File: src/rtl/spdif_frame_ctrl_if.sv
// Subframe input bus from the S/PDIF decoder plus the stereo ready/valid
// stream toward the mixer, bundled for spdif_frame_ctrl.
interface spdif_frame_ctrl_if #(
  parameter int DATA_W = 24
);
  logic                     sf_valid;
  logic [1:0]               sf_pre;
  logic signed [DATA_W-1:0] sf_data;
  logic                     sf_v;
  logic                     sf_u;
  logic                     sf_c;
  logic                     sf_p;
  logic                     out_valid;
  logic                     out_ready;
  logic signed [DATA_W-1:0] out_left;
  logic signed [DATA_W-1:0] out_right;
  logic                     out_invalid;

  modport slave (
    input  sf_valid, sf_pre, sf_data, sf_v, sf_u, sf_c, sf_p, out_ready,
    output out_valid, out_left, out_right, out_invalid
  );

  modport master (
    output sf_valid, sf_pre, sf_data, sf_v, sf_u, sf_c, sf_p, out_ready,
    input  out_valid, out_left, out_right, out_invalid
  );
endinterface

File: src/rtl/spdif_frame_ctrl.sv
// S/PDIF frame sequencer: B/M/W ordering, 192-frame block tracking, parity,
// stereo pairing onto a ready/valid stream, channel-status capture, lock/watchdog.
module spdif_frame_ctrl #(
  parameter int LOCK_FRAMES = 4,
  parameter int TIMEOUT     = 1024,
  parameter int DATA_W      = 24
) (
  input  logic                clk,
  input  logic                rst,
  spdif_frame_ctrl_if.slave   bus,
  output logic                locked,
  output logic [7:0]          frame_idx,
  output logic [31:0]         cs_word,
  output logic                cs_valid,
  output logic                parity_err,
  output logic                seq_err,
  output logic                overflow
);
  typedef enum logic [1:0] {UNLOCKED, EXP_A, EXP_B} state_t;

  localparam logic [1:0] PRE_B = 2'b01;
  localparam logic [1:0] PRE_M = 2'b10;
  localparam logic [1:0] PRE_W = 2'b11;
  localparam int         WD_W  = $clog2(TIMEOUT + 1);
  localparam int         CNT_W = 4;
  localparam logic [CNT_W-1:0] LOCK_CNT = CNT_W'(LOCK_FRAMES);

  state_t                   state, state_nx;
  logic [7:0]               frame_cnt;
  logic [CNT_W-1:0]         good_cnt, good_nx;
  logic [WD_W-1:0]          wd_cnt;
  logic                     first_frame, cs_ok;
  logic                     accept_a, complete, seq_bad, frame_bad, load, timeout_hit;
  logic                     sf_par_bad;
  logic signed [DATA_W-1:0] a_data_p0;
  logic                     a_v_p0, a_par_bad_p0;
  logic [31:0]              cs_shadow;

  assign sf_par_bad  = ^{bus.sf_data, bus.sf_v, bus.sf_u, bus.sf_c, bus.sf_p};
  assign timeout_hit = !bus.sf_valid && (wd_cnt == WD_W'(TIMEOUT - 1));
  assign frame_bad   = a_par_bad_p0 | sf_par_bad;
  assign locked      = (good_cnt == LOCK_CNT) && (state != UNLOCKED);

  always_comb begin
    state_nx = state;
    accept_a = 1'b0;
    complete = 1'b0;
    seq_bad  = 1'b0;
    if (bus.sf_valid) begin
      case (state)
        UNLOCKED: begin
          if (bus.sf_pre == PRE_B) begin
            accept_a = 1'b1;
            state_nx = EXP_B;
          end
        end
        EXP_A: begin
          if ((bus.sf_pre == PRE_B && frame_cnt == 8'd0) ||
              (bus.sf_pre == PRE_M && frame_cnt != 8'd0)) begin
            accept_a = 1'b1;
            state_nx = EXP_B;
          end else begin
            seq_bad  = 1'b1;
            state_nx = UNLOCKED;
          end
        end
        EXP_B: begin
          if (bus.sf_pre == PRE_W) begin
            complete = 1'b1;
            state_nx = EXP_A;
          end else begin
            seq_bad  = 1'b1;
            state_nx = UNLOCKED;
          end
        end
        default: state_nx = UNLOCKED;
      endcase
    end else if (timeout_hit && state != UNLOCKED) begin
      state_nx = UNLOCKED;
    end
  end

  // The acquisition frame only establishes alignment; lock counting starts after it.
  always_comb begin
    good_nx = good_cnt;
    if (frame_bad)                good_nx = '0;
    else if (first_frame)         good_nx = good_cnt;
    else if (good_cnt != LOCK_CNT) good_nx = good_cnt + 1'b1;
    load = complete && !frame_bad && (good_nx == LOCK_CNT);
  end

  // Stage p0: channel-A fields held until the matching W arrives
  always_ff @(posedge clk) begin
    if (accept_a) begin
      a_data_p0    <= bus.sf_data;
      a_v_p0       <= bus.sf_v;
      a_par_bad_p0 <= sf_par_bad;
      if (state == UNLOCKED)
        cs_shadow[0] <= bus.sf_c;
      else if (frame_cnt < 8'd32)
        cs_shadow[frame_cnt[4:0]] <= bus.sf_c;
    end
  end

  // Stage p1: frame completion, status and output registers
  always_ff @(posedge clk) begin
    if (rst) begin
      state           <= UNLOCKED;
      frame_cnt       <= '0;
      frame_idx       <= '0;
      good_cnt        <= '0;
      wd_cnt          <= '0;
      first_frame     <= 1'b0;
      cs_ok           <= 1'b0;
      cs_word         <= '0;
      cs_valid        <= 1'b0;
      parity_err      <= 1'b0;
      seq_err         <= 1'b0;
      overflow        <= 1'b0;
      bus.out_valid   <= 1'b0;
      bus.out_left    <= '0;
      bus.out_right   <= '0;
      bus.out_invalid <= 1'b0;
    end else begin
      state      <= state_nx;
      seq_err    <= seq_bad;
      parity_err <= complete && frame_bad;
      cs_valid   <= 1'b0;
      overflow   <= 1'b0;
      if (bus.sf_valid)                      wd_cnt <= '0;
      else if (wd_cnt != WD_W'(TIMEOUT))     wd_cnt <= wd_cnt + 1'b1;

      if (state_nx == UNLOCKED) begin
        good_cnt <= '0;
        cs_ok    <= 1'b0;
      end
      if (accept_a) begin
        if (state == UNLOCKED) begin
          frame_cnt   <= '0;
          first_frame <= 1'b1;
        end
        if (bus.sf_pre == PRE_B) cs_ok <= 1'b1;
      end
      if (complete) begin
        frame_idx   <= frame_cnt;
        frame_cnt   <= (frame_cnt == 8'd191) ? 8'd0 : frame_cnt + 8'd1;
        first_frame <= 1'b0;
        good_cnt    <= good_nx;
        if (frame_bad) begin
          cs_ok <= 1'b0;
        end else if (frame_cnt == 8'd31 && cs_ok) begin
          cs_word  <= cs_shadow;
          cs_valid <= 1'b1;
        end
      end

      if (load) begin
        bus.out_valid   <= 1'b1;
        bus.out_left    <= a_data_p0;
        bus.out_right   <= bus.sf_data;
        bus.out_invalid <= a_v_p0 | bus.sf_v;
        overflow        <= bus.out_valid && !bus.out_ready;
      end else if (bus.out_valid && bus.out_ready) begin
        bus.out_valid   <= 1'b0;
      end
    end
  end
endmodule

File: src/flat_wrapper.sv
// flat-port wrapper written by rule: the top's interface ports become plain ports
module spdif_frame_ctrl_flat 
#(
  parameter int LOCK_FRAMES = 4,
  parameter int TIMEOUT     = 1024,
  parameter int DATA_W      = 24
)
  (clk, rst, locked, frame_idx, cs_word, cs_valid, parity_err, seq_err, overflow, bus_sf_valid, bus_sf_pre, bus_sf_data, bus_sf_v, bus_sf_u, bus_sf_c, bus_sf_p, bus_out_ready, bus_out_valid, bus_out_left, bus_out_right, bus_out_invalid);
  spdif_frame_ctrl_if #(.DATA_W(DATA_W)) bus_i ();
  input  logic clk;
  input  logic rst;
  output logic locked;
  output logic [7:0] frame_idx;
  output logic [31:0] cs_word;
  output logic cs_valid;
  output logic parity_err;
  output logic seq_err;
  output logic overflow;
  input wire logic [$bits(bus_i.sf_valid)-1:0] bus_sf_valid;
  input wire logic [$bits(bus_i.sf_pre)-1:0] bus_sf_pre;
  input wire logic [$bits(bus_i.sf_data)-1:0] bus_sf_data;
  input wire logic [$bits(bus_i.sf_v)-1:0] bus_sf_v;
  input wire logic [$bits(bus_i.sf_u)-1:0] bus_sf_u;
  input wire logic [$bits(bus_i.sf_c)-1:0] bus_sf_c;
  input wire logic [$bits(bus_i.sf_p)-1:0] bus_sf_p;
  input wire logic [$bits(bus_i.out_ready)-1:0] bus_out_ready;
  output wire logic [$bits(bus_i.out_valid)-1:0] bus_out_valid;
  output wire logic [$bits(bus_i.out_left)-1:0] bus_out_left;
  output wire logic [$bits(bus_i.out_right)-1:0] bus_out_right;
  output wire logic [$bits(bus_i.out_invalid)-1:0] bus_out_invalid;
  assign bus_i.sf_valid = bus_sf_valid;
  assign bus_i.sf_pre = bus_sf_pre;
  assign bus_i.sf_data = bus_sf_data;
  assign bus_i.sf_v = bus_sf_v;
  assign bus_i.sf_u = bus_sf_u;
  assign bus_i.sf_c = bus_sf_c;
  assign bus_i.sf_p = bus_sf_p;
  assign bus_i.out_ready = bus_out_ready;
  assign bus_out_valid = bus_i.out_valid;
  assign bus_out_left = bus_i.out_left;
  assign bus_out_right = bus_i.out_right;
  assign bus_out_invalid = bus_i.out_invalid;
  spdif_frame_ctrl #(.LOCK_FRAMES(LOCK_FRAMES), .TIMEOUT(TIMEOUT), .DATA_W(DATA_W)) u_core (.clk(clk), .rst(rst), .bus(bus_i), .locked(locked), .frame_idx(frame_idx), .cs_word(cs_word), .cs_valid(cs_valid), .parity_err(parity_err), .seq_err(seq_err), .overflow(overflow));
endmodule
File: config.mk
export PLATFORM = ihp-sg13g2
export DESIGN_NAME = spdif_frame_ctrl_flat
export DESIGN_NICKNAME = d
export VERILOG_FILES = /design/src/rtl/spdif_frame_ctrl_if.sv /design/src/rtl/spdif_frame_ctrl.sv /design/src/flat_wrapper.sv
export SDC_FILE = /design/constraint.sdc
export NUM_CORES = 1
export LEC_CHECK = 0
export ABC_CLOCK_PERIOD_IN_PS = 4200
export BUFFER_PORTS_ARGS = -buffer_cell sg13g2_buf_2
export CAP_MARGIN = 20
export CORE_MARGIN = 24
export CORE_UTILIZATION = 60
export CTS_CLUSTER_SIZE = 6
export DETAILED_ROUTE_END_ITERATION = 8
export PLACE_DENSITY = 0.93
export SETUP_SLACK_MARGIN = 0.2
export SLEW_MARGIN = 20
export SYNTH_ARGS = -nofsm -noshare
export SYNTH_HDL_FRONTEND = slang
export SYNTH_SLANG_ARGS = --single-unit
File: constraint.sdc
create_clock -name clk -period 4.2 [get_ports clk]
set_input_delay 0 -clock clk [delete_from_list [all_inputs] [get_ports clk]]
set_output_delay 0 -clock clk [all_outputs]
set_load 0.01 [all_outputs]
File: ihp-sg13g2_excerpts/config.mk
# Some lines of ihp-sg13g2/config.mk
# A value set with ?= is a default, which the design's own settings replace.
export DONT_USE_CELLS += \
sg13g2_lgcp_1 \
sg13g2_sighold \
sg13g2_slgcp_1 \
sg13g2_dfrbp_2
export CORE_MARGIN ?= 17.5
export PLACE_DENSITY ?= 0.65
export MIN_ROUTING_LAYER    ?= Metal2
export MAX_ROUTING_LAYER    ?= Metal5
File: ihp-sg13g2_excerpts/tech.lef
# Some lines of ihp-sg13g2/lef/sg13g2_tech.lef
LAYER Metal2
  TYPE ROUTING ;
  DIRECTION VERTICAL ;
  PITCH 0.48 ;
  WIDTH 0.20 ;
END Metal2
LAYER Metal3
  TYPE ROUTING ;
  DIRECTION HORIZONTAL ;
  PITCH 0.42 ;
  WIDTH 0.20 ;
END Metal3
LAYER Metal4
  TYPE ROUTING ;
  DIRECTION VERTICAL ;
  PITCH 0.48 ;
  WIDTH 0.20 ;
END Metal4
LAYER Metal5
  TYPE ROUTING ;
  DIRECTION HORIZONTAL ;
  PITCH 0.42 ;
  WIDTH 0.20 ;
END Metal5
# Some lines of ihp-sg13g2/lef/sg13g2_stdcell.lef
SITE CoreSite
  CLASS CORE ;
  SIZE 0.48 BY 3.78 ;
END CoreSite
File: ihp-sg13g2_excerpts/setRC.tcl
# Some lines of ihp-sg13g2/setRC.tcl
# kohm/um and pF/um, for estimates until the routed wires are extracted.
set_layer_rc -layer Metal2 -resistance 2.53519E-03 -capacitance 1.69121E-04
set_layer_rc -layer Metal3 -resistance 1.54329E-03 -capacitance 1.82832E-04
set_layer_rc -layer Metal4 -resistance 6.31424E-04 -capacitance 1.66454E-04
set_layer_rc -layer Metal5 -resistance 6.84051E-04 -capacitance 8.57431E-05
set_wire_rc -signal -resistance 2.07259E-03 -capacitance 1.73072E-04
set_wire_rc -clock -resistance 2.48603E-03 -capacitance 1.44812E-04
File: ihp-sg13g2_excerpts/cells.lib
/* Excerpt of the cell library that the flow read, with its values unchanged. It holds, for a
   selection of cell families, the type with the most instances after synthesis of the first run.
   Some cells of the worst setup path after layout of the first run are included. Some of that
   path's arcs have their delay table, in full. Other cells, attributes and tables are omitted. */
/* ihp-sg13g2/lib/sg13g2_stdcell_typ_1p20V_25C.lib */
library (sg13g2_stdcell_typ_1p20V_25C) {
  delay_model : table_lookup;
  capacitive_load_unit (1,pf);
  leakage_power_unit : "1pW";
  time_unit : "1ns";
  voltage_unit : "1V";
  nom_temperature : 25;
  nom_voltage : 1.2;
  operating_conditions (sg13g2_stdcell_typ_1p20V_25C) {
    process : 1;
    temperature : 25;
    voltage : 1.2;
  }
  lu_table_template (TIMING_DELAY_7x7ds1) {
    variable_1 : input_net_transition;
    variable_2 : total_output_net_capacitance;
  }
  cell (sg13g2_and4_1) {
    area : 14.5152;
    pin (X) {
      direction : "output";
      function : "(A*B*C*D)";
      timing () {
        related_pin : "C";
        timing_sense : positive_unate;
        timing_type : combinational;
        cell_rise (TIMING_DELAY_7x7ds1) {
          index_1 ("0.0186, 0.0966, 0.174, 0.3294, 0.6408, 1.263, 2.5074");
          index_2 ("0.001, 0.0234, 0.039, 0.0648, 0.108, 0.18, 0.3");
          values ( \
            "0.135677, 0.218892, 0.264012, 0.336482, 0.456441, 0.65585, 0.988265", \
            "0.163985, 0.247489, 0.292928, 0.36531, 0.48539, 0.684994, 1.01794", \
            "0.185561, 0.270213, 0.315775, 0.388469, 0.508559, 0.708161, 1.04128", \
            "0.219531, 0.307341, 0.353256, 0.42628, 0.546785, 0.74646, 1.07889", \
            "0.270197, 0.363509, 0.410133, 0.483019, 0.603446, 0.803371, 1.13614", \
            "0.337828, 0.445484, 0.495133, 0.56716, 0.688023, 0.887675, 1.21953", \
            "0.431613, 0.562597, 0.6174, 0.694354, 0.817206, 1.01706, 1.35046" \
          );
        }
      }
    }
    pin (A) {
      direction : "input";
      capacitance : 0.00236977;
    }
    pin (B) {
      direction : "input";
      capacitance : 0.00249579;
    }
    pin (C) {
      direction : "input";
      capacitance : 0.00249119;
    }
    pin (D) {
      direction : "input";
      capacitance : 0.00249915;
    }
  }
  cell (sg13g2_buf_1) {
    area : 7.2576;
    cell_leakage_power : 110.317;
    pin (X) {
      direction : "output";
      function : "A";
    }
    pin (A) {
      direction : "input";
      capacitance : 0.00226339;
    }
  }
  cell (sg13g2_dfrbpq_1) {
    area : 48.9888;
    cell_leakage_power : 510.516;
    pin (Q) {
      direction : "output";
      function : "IQ";
    }
    pin (CLK) {
      direction : "input";
      capacitance : 0.00276968;
    }
    pin (D) {
      direction : "input";
      capacitance : 0.00141962;
    }
    pin (RESET_B) {
      direction : "input";
      capacitance : 0.00508666;
    }
    ff (IQ,IQN) {
      clear : "RESET_B'";
      clocked_on : "CLK";
      next_state : "D";
    }
  }
  cell (sg13g2_mux2_1) {
    area : 18.144;
    cell_leakage_power : 246.339;
    pin (X) {
      direction : "output";
      function : "(!S*A0)+(S*A1)";
    }
    pin (A0) {
      direction : "input";
      capacitance : 0.00278055;
    }
    pin (A1) {
      direction : "input";
      capacitance : 0.00288461;
    }
    pin (S) {
      direction : "input";
      capacitance : 0.00505031;
    }
  }
  cell (sg13g2_nand2_1) {
    area : 7.2576;
    cell_leakage_power : 81.2456;
    pin (Y) {
      direction : "output";
      function : "!(A*B)";
    }
    pin (A) {
      direction : "input";
      capacitance : 0.00288593;
    }
    pin (B) {
      direction : "input";
      capacitance : 0.00297812;
    }
  }
  cell (sg13g2_nor2b_1) {
    area : 9.072;
    cell_leakage_power : 130.258;
    pin (Y) {
      direction : "output";
      function : "!(A+!B_N)";
    }
    pin (A) {
      direction : "input";
      capacitance : 0.00292348;
    }
    pin (B_N) {
      direction : "input";
      capacitance : 0.00226593;
    }
  }
  cell (sg13g2_nor3_2) {
    area : 16.3296;
    pin (Y) {
      direction : "output";
      function : "!(A+B+C)";
      timing () {
        related_pin : "B";
        timing_sense : negative_unate;
        timing_type : combinational;
        cell_rise (TIMING_DELAY_7x7ds1) {
          index_1 ("0.0186, 0.0966, 0.174, 0.3294, 0.6408, 1.263, 2.5074");
          index_2 ("0.001, 0.0468, 0.078, 0.1296, 0.216, 0.36, 0.6");
          values ( \
            "0.0646975, 0.269395, 0.406645, 0.633352, 1.01275, 1.64505, 2.69874", \
            "0.0892436, 0.298488, 0.43628, 0.663492, 1.04352, 1.67575, 2.72967", \
            "0.103805, 0.324675, 0.46273, 0.689967, 1.07028, 1.70316, 2.75697", \
            "0.121817, 0.374676, 0.516109, 0.744561, 1.12484, 1.75806, 2.81241", \
            "0.144463, 0.459076, 0.61494, 0.853322, 1.23753, 1.87139, 2.92623", \
            "0.178861, 0.584793, 0.771326, 1.04058, 1.44919, 2.09473, 3.1501", \
            "0.233236, 0.762208, 1.00207, 1.33103, 1.8054, 2.50736, 3.5984" \
          );
        }
      }
    }
    pin (A) {
      direction : "input";
      capacitance : 0.00575969;
    }
    pin (B) {
      direction : "input";
      capacitance : 0.0057518;
    }
    pin (C) {
      direction : "input";
      capacitance : 0.00557185;
    }
  }
}
Cells and area after synthesis of the first run, for the excerpt's cell types
{"lib_cell": "dfrbpq_1", "n": 179, "area_um2": 8769.0}
{"lib_cell": "nor2b_1", "n": 176, "area_um2": 1596.7}
{"lib_cell": "mux2_1", "n": 139, "area_um2": 2522.0}
{"lib_cell": "nand2_1", "n": 49, "area_um2": 355.6}
{"lib_cell": "buf_1", "n": 40, "area_um2": 290.3}
{"lib_cell": "and4_1", "n": 5, "area_um2": 72.6}
{"lib_cell": "nor3_2", "n": 1, "area_um2": 16.3}
{"lib_cell": "types not in the excerpt (24)", "n": 224, "area_um2": 2463.9}
{"lib_cell": "all cells", "n": 813, "area_um2": 16086.4}

Slew, load and delay along the final worst setup path of the first run
Extracted parasitics: loads include the wires, and delays are computed at the effective capacitance, not at the whole load.
{"block": "layout_path_start", "path_type": "flip-flop to flip-flop", "launch_clk_at_ns": 0.3712}
{"lib_cell": "dfrbpq_1", "pins": "CLK -> Q", "edge_in_out": "rise -> rise", "wire_delay_in_ns": 0.0000, "input_transition_ns": 0.0273, "output_load_pF": 0.0258, "cell_delay_ns": 0.2323}
{"lib_cell": "buf_1", "pins": "A -> X", "edge_in_out": "rise -> rise", "wire_delay_in_ns": 0.0003, "input_transition_ns": 0.1105, "output_load_pF": 0.0286, "cell_delay_ns": 0.1675}
{"lib_cell": "nand2_1", "pins": "A -> Y", "edge_in_out": "rise -> fall", "wire_delay_in_ns": 0.0002, "input_transition_ns": 0.1227, "output_load_pF": 0.0222, "cell_delay_ns": 0.1712}
{"lib_cell": "nor3_2", "pins": "B -> Y", "edge_in_out": "fall -> rise", "wire_delay_in_ns": 0.0002, "input_transition_ns": 0.1523, "output_load_pF": 0.0187, "cell_delay_ns": 0.1839}
{"lib_cell": "and4_1", "pins": "D -> X", "edge_in_out": "rise -> rise", "wire_delay_in_ns": 0.0001, "input_transition_ns": 0.1689, "output_load_pF": 0.0199, "cell_delay_ns": 0.2576}
{"lib_cell": "and4_1", "pins": "C -> X", "edge_in_out": "rise -> rise", "wire_delay_in_ns": 0.0001, "input_transition_ns": 0.1047, "output_load_pF": 0.0356, "cell_delay_ns": 0.2849}
{"lib_cell": "buf_1", "pins": "A -> X", "edge_in_out": "rise -> rise", "wire_delay_in_ns": 0.0007, "input_transition_ns": 0.1613, "output_load_pF": 0.0546, "cell_delay_ns": 0.2534}
{"lib_cell": "buf_1", "pins": "A -> X", "edge_in_out": "rise -> rise", "wire_delay_in_ns": 0.0018, "input_transition_ns": 0.2271, "output_load_pF": 0.0521, "cell_delay_ns": 0.2615}
{"lib_cell": "mux2_1", "pins": "S -> X", "edge_in_out": "rise -> fall", "wire_delay_in_ns": 0.0004, "input_transition_ns": 0.2172, "output_load_pF": 0.0048, "cell_delay_ns": 0.2130}
{"block": "layout_path_end", "arrival_ns": 2.4005, "t_required_ns": 4.4503, "setup_slack_ns": 2.0498}

==> impl_results.md, run 1 <==
* Run status: complete, but fails checks
* Violated checks: max-fanout violations
* Final estimated routing congestion in global placement at 0.5374
* Quantity of I/O buffers inserted on ports at 128
* Die Span X at 211.7 um
* Static leakage at 514.3 nW
* Cell area after synthesis at 16090 um2
* Number of post-CTS setup repair buffers at 0
* Clk sinks at 179
* Layout net count at 1232
* Final setup skew at 6.357 ps
* Instance count after placement with tap cells included at 1115
* Data required time of the worst path at 4450 ps
* Global-route wire length before repair at 47690 um
* Maximum vdd ir drop at 1833 uV
* Uppermost metal layer occupied by signal nets: Metal4
* Initial Util at 61.90%
* Highest-delay cell along the critical path: sg13g2_and4_1
* Time the final worst path needs with I/O delays and setup at 2150 ps
* Kind of capture point of the worst setup path: flip-flop
* Clock Latency Late Sink at 370 ps
* Syn. warnings at 1
* Worst-case headroom to the max-slew limit at 86.30%
* Tap cells at 0
* Wire length after detailed routing at 30990 um
* Aggregate global-route resource usage at 9.270%
* Class of the tightest hold or removal check: in2reg
* Kind of critical path: reg2reg
* Root Driver: sg13g2_buf_8
* Final Hold Vio Count at 0
* Critical path data arrival time at 2400 ps
* Sequential area share after synthesis at 54.51%
* Via count of the first global-routing pass at 6883
* P&R area growth vs syn at 26.13%
* Post-route clock period utilization at 51.20%
* Row Count at 42
* Timing-limited maximum frequency at 465.1 MHz
* Max-cap violation count at 0
* Largest fanout on the critical path at 8
* Metal3 WL post-DR at 13010 um
* Mapped Cells at 813
* Leading post-synthesis cells by instance count: 179 x sg13g2_dfrbpq_1, 176 x sg13g2_nor2b_1, 139 x sg13g2_mux2_1, 49 x sg13g2_nand2_1, 40 x sg13g2_buf_1
* Detail Route Metal4 WL at 1227 um
* Slew at the pin with the worst max-slew slack at 343.4 ps
* Share of final-layout standard cells stronger than drive strength 1 at 14.81%
* Flip-flop and latch count after synthesis at 179
* Max Slew Vio Count at 0
* Starting DRC count in detailed routing at 297
* Clock Tree Buf Depth at 3
* Min setup slack post-route at 2050 ps
* Worst Hold Margin at 40.97 ps
* Clock edge transition at the registers on the reported setup and hold paths at 30 ps
* Metal2 WL at 16750 um
* Ratio of routed vias to standard cells at 5.447
* Maximum level of the CTS H-tree at 5
* Post-synth top area cell: sg13g2_dfrbpq_1
* Max stage delay on crit path at 280 ps
* Buffer and inverter count on the worst path at 3
* Antenna diode instance count at 0
* Clock tree from TritonCTS: built
* Placeable core region at 25990 um2
* Largest net degree at the start of global routing at 17
* Post-Syn Area per Cell at 19.79 um2
* Die Y at 211.7 um
* Unrepaired setup endpoints after global routing: no
* Count of different cell masters after synthesis at 31
* Top cells by area in the synthesized netlist: sg13g2_dfrbpq_1 55%, sg13g2_mux2_1 16%, sg13g2_nor2b_1 9.9%
* Kind of cell adding the most delay to the critical path: simple AND/OR/NAND/NOR gates
* Setup crit start kind: flip-flop
* Post-DR wirelength/cell at 25.63 um
* Number of vias in the routed layout at 6585
* Post-Layout Cell Count at 1209
* Number of iterations in the first detailed-routing pass at 4
* Pre-CTS setup slack at 2080 ps
* Final setup vio count at 0
* Dominant synthesized flop cell: sg13g2_dfrbpq_1
* Leading cell type by number of instances after synthesis: sg13g2_dfrbpq_1
* Most frequent CP cell: sg13g2_buf_1
* Global route overflow at 0
* Top cell type's share of synthesized area at 54.51%
* Full die area at 44830 um2
* Final ANT Viol Nets at 0
* Count of boundary I/O pins at 129
* Number of clock buffers inserted by TritonCTS at 49
* Number of DRC violations after detailed routing at 0
* Critical Path, Cell by Cell: buf_1, nand2_1, nor3_2, and4_1, and4_1, buf_1, buf_1, mux2_1
* Number of max-fanout violations in the final report at 1
* Number of antenna violations at the first check in global routing at 0
* Sum of negative setup slack at 0 ps
* PD cells at 213.8 nW/um2
* Estimated wirelength of the detail-placed design at 22710 um
metal layers:
metal | GRT usage, % | vias to the layer above
Metal3 | 13.91 | 170
Metal2 | 23.93 | 2982
Metal4 | 0.3616 | 0
Metal1 | - | 3433
Metal5 | 0 | -
final cells by class:
| type | instances | area [um2] |
|---|---|---|
| tie cells | 179 | 1299 |
| flip-flops and latches | 179 | 8769 |
| multi-input cells | 556 | 6459 |
| inverters | 14 | 76.20 |
| repair buffers | 219 | 2112 |
| clock buffers | 49 | 1504 |
| fillers | 966 | 5695 |
| clock inverters | 13 | 70.76 |
what timing repair did:
| item | 4_1_cts | 5_1_grt |
|---|---|---|
| endpoints found under the hold margin | 59 | 0 |
| hold buffers | 32 | 0 |
| gates resized for setup | 0 | 0 |
path summary, 6_finish.rpt:
path	start	endpoint	slack, ps	cells after the start
setup / recovery	u_core.frame_cnt[0]	u_core.cs_word[4]	2050	8
hold / removal	bus_sf_valid	u_core.state[1]	40	5
setup reg to reg	u_core.frame_cnt[0]	u_core.cs_word[4]	2050	8
hold reg to reg	u_core.frame_idx[2]	u_core.frame_idx[2]	300	2
worst min-delay path: cells and delay by family:
family | cells | cell delay, ps
buf+inv | 1 | 80
simple gates | 3 | 240
compound gates | 1 | 60
metrics by stage:
stage	area [um2]	power (W)	util (%)
after CTS	20290	0.004333	78.08
after global routing	20290	0.004451	78.08
after global placement	18190	0.002627	70.01
after floorplan	17380	0.002597	-
after detailed placement	18190	0.002633	70.01
final	20290	0.004338	78.08
layout by cell type, fill, tap and decap left out, types with 5 or more instances in the layout:
cell type / synthesis / routed
sg13g2_dfrbpq_1: 179 / 179
sg13g2_tiehi: 1 / 179
sg13g2_nor2b_1: 176 / 176
sg13g2_mux2_1: 139 / 139
sg13g2_buf_2: 6 / 128
sg13g2_buf_1: 40 / 59
sg13g2_nand2_1: 49 / 49
sg13g2_nor2_1: 39 / 39
sg13g2_buf_8: 10 / 33
sg13g2_dlygate4sd3_1: 0 / 32
sg13g2_xnor2_1: 30 / 30
sg13g2_inv_1: 14 / 27
sg13g2_a21oi_1: 26 / 26
sg13g2_nor3_1: 16 / 16
sg13g2_buf_16: 3 / 16
sg13g2_nand3_1: 12 / 12
sg13g2_o21ai_1: 10 / 10
sg13g2_nand4_1: 10 / 10
sg13g2_nor4_1: 9 / 9
sg13g2_xor2_1: 9 / 9
sg13g2_and2_1: 8 / 8
sg13g2_nand2b_1: 7 / 7
sg13g2_and4_1: 5 / 5
sequential cells by signal, summed over array words and instances, names as in the netlist, 2 cells and up:
name / cells
u_core.cs_shadow: 32
u_core.cs_word: 32
u_core.a_data_p0: 24
u_core.bus.out_left: 24
u_core.bus.out_right: 24
u_core.wd_cnt: 11
u_core.frame_cnt: 8
u_core.frame_idx: 8
u_core.good_cnt: 4
u_core.state: 2
kinds of logic after synthesis:
logic type | count (synthesis) | share of synthesized area, %
simple gates | 337 | 18.54
flops | 179 | 54.51
mux | 139 | 15.68
buf+inv | 77 | 5.290
compound gates | 41 | 2.413
xor+xnor | 39 | 3.519
other cells | 1 | 0.04512
report_power, final:
group / internal [W] / switching (W)
clock network: 0.00114 / 0.000556
logic: 0.000110 / 0.000132
registers: 0.00238 / 0.0000223
Note: power is estimated with default switching activity, not from simulation.
==> inputs of run 2 (changes only) <==
- ABC_AREA: unset -> 1
- ABC_CLOCK_PERIOD_IN_PS: 4200 -> 2100
- CORE_UTILIZATION: 60 -> 57
- PLACE_DENSITY: 0.93 -> 0.9
- clock period: 4.2 -> 2.1 ns (I/O delays scaled with it)
==> impl_results.md, run 2 <==
* Run status: complete, but fails checks
* Violated checks: max-fanout violations
* Top cell type's share of synthesized area at 55.89%
* Number of clock buffers inserted by TritonCTS at 49
* Layout net count at 1461
* Final setup skew at 7.392 ps
* Hold-critical path depth at 6
* Number of vias in the routed layout at 7965
* Data required time of the worst path at 2350 ps
* Root Driver: sg13g2_buf_8
* Static leakage at 553.6 nW
* Dominant synthesized flop cell: sg13g2_dfrbpq_1
* Power share of the sequential group at 54.7%
* Number of antenna violations at the first check in global routing at 0
* Buffer and inverter count on the worst path at 15
* Multi-input gate area in the final layout at 5926 um2
* Post-Syn Area per Cell at 15.77 um2
* Leading cell type by number of instances after synthesis: sg13g2_dfrbpq_1
* Setup crit start kind: flip-flop
* Critical register-to-register path startpoint: u_core.frame_cnt[0]
* Clock edge transition at the registers on the reported setup and hold paths at 30 ps
* Logic depth of the worst register-to-register path at 19
* Kind of capture point of the worst setup path: flip-flop
* Clk sinks at 179
* Initial Util at 58.29%
* Final estimated routing congestion in global placement at 0.5510
* Unrepaired setup endpoints after global routing: yes
* Max Slew Vio Count at 0
* Wire length after detailed routing at 35780 um
* Ratio of routed vias to standard cells at 5.539
* Part of the power in combinational logic at 6.4%
* Number of DRC violations after detailed routing at 0
* Kind of cell adding the most delay to the critical path: buffers and inverters
* Clock tree from TritonCTS: built
* Maximum vdd ir drop at 6245 uV
* Portion of total power attributed to the clock network at 38.9%
* P&R area growth vs syn at 30.82%
* Count of boundary I/O pins at 129
* Highest-delay cell along the critical path: sg13g2_dfrbpq_1
* Mapped Cells at 995
* Total of fill cells in the finished design at 1086
* Placeable core region at 26920 um2
* Storage cell area at 8769 um2
* Global-route wire length before repair at 53090 um
* Sum of negative setup slack at 0 ps
* Share of final-layout standard cells stronger than drive strength 1 at 15.72%
* Worst reg-to-reg setup slack at 230 ps
* Sequential area share after synthesis at 55.89%
* Post-route clock period utilization at 89.04%
* Final Hold Vio Count at 0
* Antenna diode instance count at 0
* Final setup vio count at 0
* Cell area after synthesis at 15690 um2
* Time the final worst path needs with I/O delays and setup at 1870 ps
* Aggregate global-route resource usage at 10.13%
* Largest fanout on the critical path at 6
* Leading post-synthesis cells by instance count: 179 x sg13g2_dfrbpq_1, 171 x sg13g2_nand2_1, 105 x sg13g2_nor2_1, 86 x sg13g2_inv_1, 77 x sg13g2_nand3_1
* End of the worst hold path: u_core.a_par_bad_p0
* Quantity of I/O buffers inserted on ports at 128
* Most frequent CP cell: sg13g2_buf_1
* Critical Path, Cell by Cell: nor2_2, nand3_1, buf_1, buf_1, buf_1, buf_1, buf_1, buf_1, buf_1, buf_1, buf_1, buf_1, buf_1, buf_1, buf_1, buf_1, buf_1, a21oi_1, mux2_1
* Largest registers ranked by flip-flop count: u_core.cs_shadow: 32 flops, u_core.cs_word: 32 flops
* Via count of the first global-routing pass at 7831
* Critical path data arrival time at 2120 ps
* Estimated wirelength of the detail-placed design at 24450 um
* PD cells at 425.5 nW/um2
* Final ANT Viol Nets at 0
* Slew at the pin with the worst max-slew slack at 392.7 ps
* Post-synth top area cell: sg13g2_dfrbpq_1
* Max-cap violation count at 0
* Global route overflow at 0
* Maximum level of the CTS H-tree at 5
* Max stage delay on crit path at 230 ps
* Hold path startpoint: bus_sf_pre[0]
* Flip-flop and latch count after synthesis at 179
* Full die area at 45760 um2
* Number of max-fanout violations in the final report at 1
* Post-DR wirelength/cell at 24.88 um
* Net Sw Frac at 17.21%
* Row Count at 43
* Timing-limited maximum frequency at 534.8 MHz
* Die Span X at 213.9 um
* Worst-case headroom to the max-slew limit at 84.34%
* Source of the critical timing path: u_core.frame_cnt[0]
* Count of different cell masters after synthesis at 31
* Worst Hold Margin at 143.5 ps
* Starting DRC count in detailed routing at 653
* Top library cells by usage in the layout, fill and taps aside: 179 x sg13g2_dfrbpq_1, 179 x sg13g2_tiehi, 169 x sg13g2_nand2_1
* Endpoint of the worst-slack reg-to-reg timing path: u_core.cs_shadow[0]
* Largest net degree at the start of global routing at 17
* Reported net switching power at 0.001503 W
* Top cells by area in the synthesized netlist: sg13g2_dfrbpq_1 56%, sg13g2_nand2_1 7.9%, sg13g2_nor2_1 4.9%
* Syn. warnings at 1
* Die Y at 213.9 um
* Clock Tree Buf Depth at 3
* Class of the tightest hold or removal check: in2reg
* Number of iterations in the first detailed-routing pass at 5
* Clock Latency Late Sink at 370 ps
* Tap cells at 0
* Kind of critical path: reg2reg
* Internal power at 0.007230 W
[run 2: changes by cell type in the layout (fill, tap and decap cells not counted), sizes merged, moves of 10 or more]
cell and delta:
nand2 +126, mux2 -137, nand4 -10, buf +37, nor3 +35, nand3 +65
nand2b +45, nor2b -119, inv +76, o21ai +60, nor2 +70
[run 2: metrics by stage]
step	power, W	cell area (um2)	cells	util (%)	setup slack [ps]
5_1_grt	0.008952	20530	1438	76.26	79.95
3_5_place_dp	0.005276	18180	1322	67.56	180.1
6_report	0.008734	20530	1438	76.26	230.1
2_1_floorplan	0.005145	16980	1173	-	592.2
3_3_place_gp	0.005253	18180	1322	67.56	318.0
4_1_cts	0.008674	20290	1416	75.37	201.3
[run 2: cell families after synthesis]
| group | after synthesis | synth area share [%] |
|---|---|---|
| simple gates | 531 | 27.98 |
| mux | 2 | 0.2313 |
| xor+xnor | 38 | 3.515 |
| other cells | 1 | 0.04625 |
| compound gates | 101 | 5.897 |
| flops | 179 | 55.89 |
| buf+inv | 143 | 6.441 |
[run 2: power groups by stage]
stage,Clock (W),Sequential (W),Combinational [W]
3_3_place_gp,0,0.00481,0.000444
4_1_cts,0.00340,0.00477,0.000504
2_1_floorplan,0,0.00481,0.000339
6_report,0.00340,0.00477,0.000563
5_1_grt,0.00356,0.00478,0.000614
3_5_place_dp,0,0.00481,0.000462
[run 2: repair_timing]
action,CTS,global route
setup buffers,0,22
setup endpoints to repair,2,127
hold buffers,32,0
gates resized for setup,2,24
pin swaps,0,7
hold endpoints to repair,71,0
[run 2: worst max-delay path by stage]
stage	end	slack (ps)	cells past startpoint
floorplan	u_core.cs_shadow[4]	590	14
global route	u_core.cs_shadow[0]	80	19
detailed placement	u_core.bus.out_right[16]	180	15
CTS	u_core.bus.out_right[16]	200	18
finish	u_core.cs_shadow[0]	230	19
global placement	u_core.cs_word[25]	320	14
[run 2: routing by layer]
| layer | vias up | wire length, um | global-route usage, % |
|---|---|---|---|
| Metal1 | 3999 | - | - |
| Metal2 | 3545 | 19040 | 27.15 |
| Metal3 | 409 | 13550 | 13.95 |
| Metal4 | 12 | 3133 | 1.024 |
| Metal5 | - | 56 | 0 |
[run 2: cell type report]
cell class,instances,area share [%]
repair buffers,256,11.94
clock inverters,13,0.3447
clock buffers,49,7.328
inverters,90,2.466
flip-flops and latches,179,42.72
tie cells,179,6.329
multi-input cells,672,28.87
[run 2: worst reg2reg max path: cells and delay by family (launching register included)]
family                 cells  stage delay (ps)
buffers and inverters     15             1080
and+or+nand+nor            2              260
DFF                        1              230
muxes                      1              100
AOI/OAI and AO/OA          1               70
==> inputs of run 3 (changes only) <==
- ABC_AREA: 1 -> unset
- CORE_ASPECT_RATIO: unset -> 1.4
- CORE_UTILIZATION: 57 -> 58
- PLACE_DENSITY: 0.9 -> 0.91
==> impl_results.md, run 3 (synthesis results as in run 1) <==
* Run status: complete, but fails checks
* Violated checks: max-fanout violations
* Worst-case headroom to the max-slew limit at 86.89%
* Kind of cell adding the most delay to the critical path: XOR/XNOR gates
* Initial Util at 59.33%
* Quantity of I/O buffers inserted on ports at 128
* Starting DRC count in detailed routing at 447
* Number of clock buffers inserted by TritonCTS at 49
* Kind of capture point of the worst setup path: flip-flop
* Largest fanout on the critical path at 8
* Clock edge transition at the registers on the reported setup and hold paths at 30 ps
* Setup crit start kind: input pin
* Number of vias in the routed layout at 6864
* Final setup skew at 11.47 ps
* Sum of negative setup slack at 0 ps
* Worst Hold Margin at 19.57 ps
* Root Driver: sg13g2_buf_8
* Die Y at 245.1 um
* Max Slew Vio Count at 0
* Detail Route Metal4 WL at 970 um
* Number of DRC violations after detailed routing at 0
* Aggregate global-route resource usage at 9.772%
* Global-route wire length before repair at 52060 um
* Count of boundary I/O pins at 129
* Min setup slack post-route at 321.5 ps
* Tap cells at 0
* Buffer and inverter count on the worst path at 3
* Post-DR wirelength/cell at 27.71 um
* PD cells at 426.7 nW/um2
* Pre-CTS setup slack at 224.7 ps
* Static leakage at 580.4 nW
* Post-route clock period utilization at 84.69%
* Kind of critical path: in2reg
* Timing-limited maximum frequency at 562.3 MHz
* Class of the tightest hold or removal check: in2reg
* Max-cap violation count at 0
* Final setup vio count at 0
* Clock tree from TritonCTS: built
* Multi-input gate area in the final layout at 6461 um2
* Time the final worst path needs with I/O delays and setup at 1778 ps
* Final ANT Viol Nets at 0
* Largest net degree at the start of global routing at 17
* Estimated wirelength of the detail-placed design at 23560 um
* Die Span X at 188.8 um
* Metal3 WL post-DR at 13610 um
* Share of final-layout standard cells stronger than drive strength 1 at 15.36%
* Row Count at 51
* P&R area growth vs syn at 27.19%
* Clk sinks at 179
* Ratio of routed vias to standard cells at 5.608
* Highest-delay cell along the critical path: sg13g2_dlygate4sd3_1
* Layout net count at 1247
* Final Hold Vio Count at 0
* Largest registers ranked by flip-flop count: u_core.cs_shadow: 32 flops, u_core.cs_word: 32 flops
* Metal2 WL at 19330 um
* Placeable core region at 27110 um2
* Number of iterations in the first detailed-routing pass at 5
* Data required time of the worst path at 2340 ps
* Final estimated routing congestion in global placement at 0.5750
* Critical path data arrival time at 2020 ps
* Total of fill cells in the finished design at 1019
* Number of max-fanout violations in the final report at 1
* Via count of the first global-routing pass at 7020
* Most frequent CP cell: sg13g2_xnor2_1
* Antenna diode instance count at 0
* Maximum vdd ir drop at 6065 uV
* Max stage delay on crit path at 370 ps
* Storage cell area at 8769 um2
* Maximum level of the CTS H-tree at 5
* Clock Tree Buf Depth at 3
* Unrepaired setup endpoints after global routing: yes
* Global route overflow at 0
* Slew at the pin with the worst max-slew slack at 328.7 ps
* Wire length after detailed routing at 33910 um
* Number of antenna violations at the first check in global routing at 0
* Full die area at 46250 um2
* Clock Latency Late Sink at 370 ps
* Critical Path, Cell by Cell: dlygate4sd3_1, buf_2, xor2_1, xnor2_1, xnor2_1, xnor2_1, xnor2_1, and3_2, buf_1, mux2_1
* Top library cells by usage in the layout, fill and taps aside: 179 x sg13g2_dfrbpq_1, 179 x sg13g2_tiehi, 176 x sg13g2_nor2b_1
-- run 3: changes by cell type in the layout (fill, tap and decap cells not counted), moves of 64 or more --
cell            previous run  this run
sg13g2_mux2_1              2       139
sg13g2_nand2_1           169        49
sg13g2_nor2b_1            56       176
sg13g2_inv_1              98        27
sg13g2_nand3_1            77        12
sg13g2_nor2_1            103        39
-- run 3: layer usage --
metal	up-vias	share of wire (%)	track usage, %
Metal5	-	0	0
Metal4	0	2.9	0.08509
Metal3	199	40	13.83
Metal2	3191	57	26.57
Metal1	3474	-	-
-- run 3: worst register-to-register path: stages, from the launching register on --
cell and delay [ps]:
sg13g2_dfrbpq_1 220, sg13g2_nor4_1 300, sg13g2_nand3b_1 150, sg13g2_a21oi_1 200, sg13g2_nand3_1 340, sg13g2_nor3_1 210, sg13g2_mux2_1 200
-- run 3: worst paths after layout --
| check | start | endpoint | slack, ps | cells past startpoint |
|---|---|---|---|---|
| max | bus_sf_v | u_core.bus.out_right[7] | 320 | 10 |
| min | bus_sf_c | u_core.cs_shadow[26] | 20 | 3 |
| max reg2reg | u_core.frame_cnt[0] | u_core.cs_shadow[30] | 360 | 6 |
| min reg2reg | u_core.bus.out_valid | u_core.overflow | 290 | 2 |
-- run 3: report_power, final --
group          total [W]  switching, W  internal (W)
combinational   0.000502      0.000281      0.000221
clock            0.00343       0.00115       0.00228
sequential       0.00480     0.0000455       0.00475
total            0.00873       0.00148       0.00725
-- run 3: through the flow --
stage,utilization [%],power (W),instances,instance area [um2]
3_3_place_gp,67.62,0.005267,1126,18330
5_1_grt,75.47,0.008946,1224,20460
2_1_floorplan,-,0.005194,991,17380
4_1_cts,75.23,0.008706,1218,20400
6_report,75.47,0.008730,1224,20460
3_5_place_dp,67.62,0.005275,1126,18330
-- run 3: what timing repair did --
action	CTS	global route
setup buffers	0	6
resized for setup	0	5
endpoints found under the hold margin	57	0
setup endpoints to repair	0	48
hold buffers	30	0
-- run 3: area by class of cell --
type                    count  share of cell area [%]
clock buffers              49                   7.351
clock inverters            13                  0.3458
inverters                  14                  0.3724
multi-input cells         556                   31.58
flip-flops and latches    179                   42.86
tie cells                 179                   6.349
repair buffers            234                   11.15
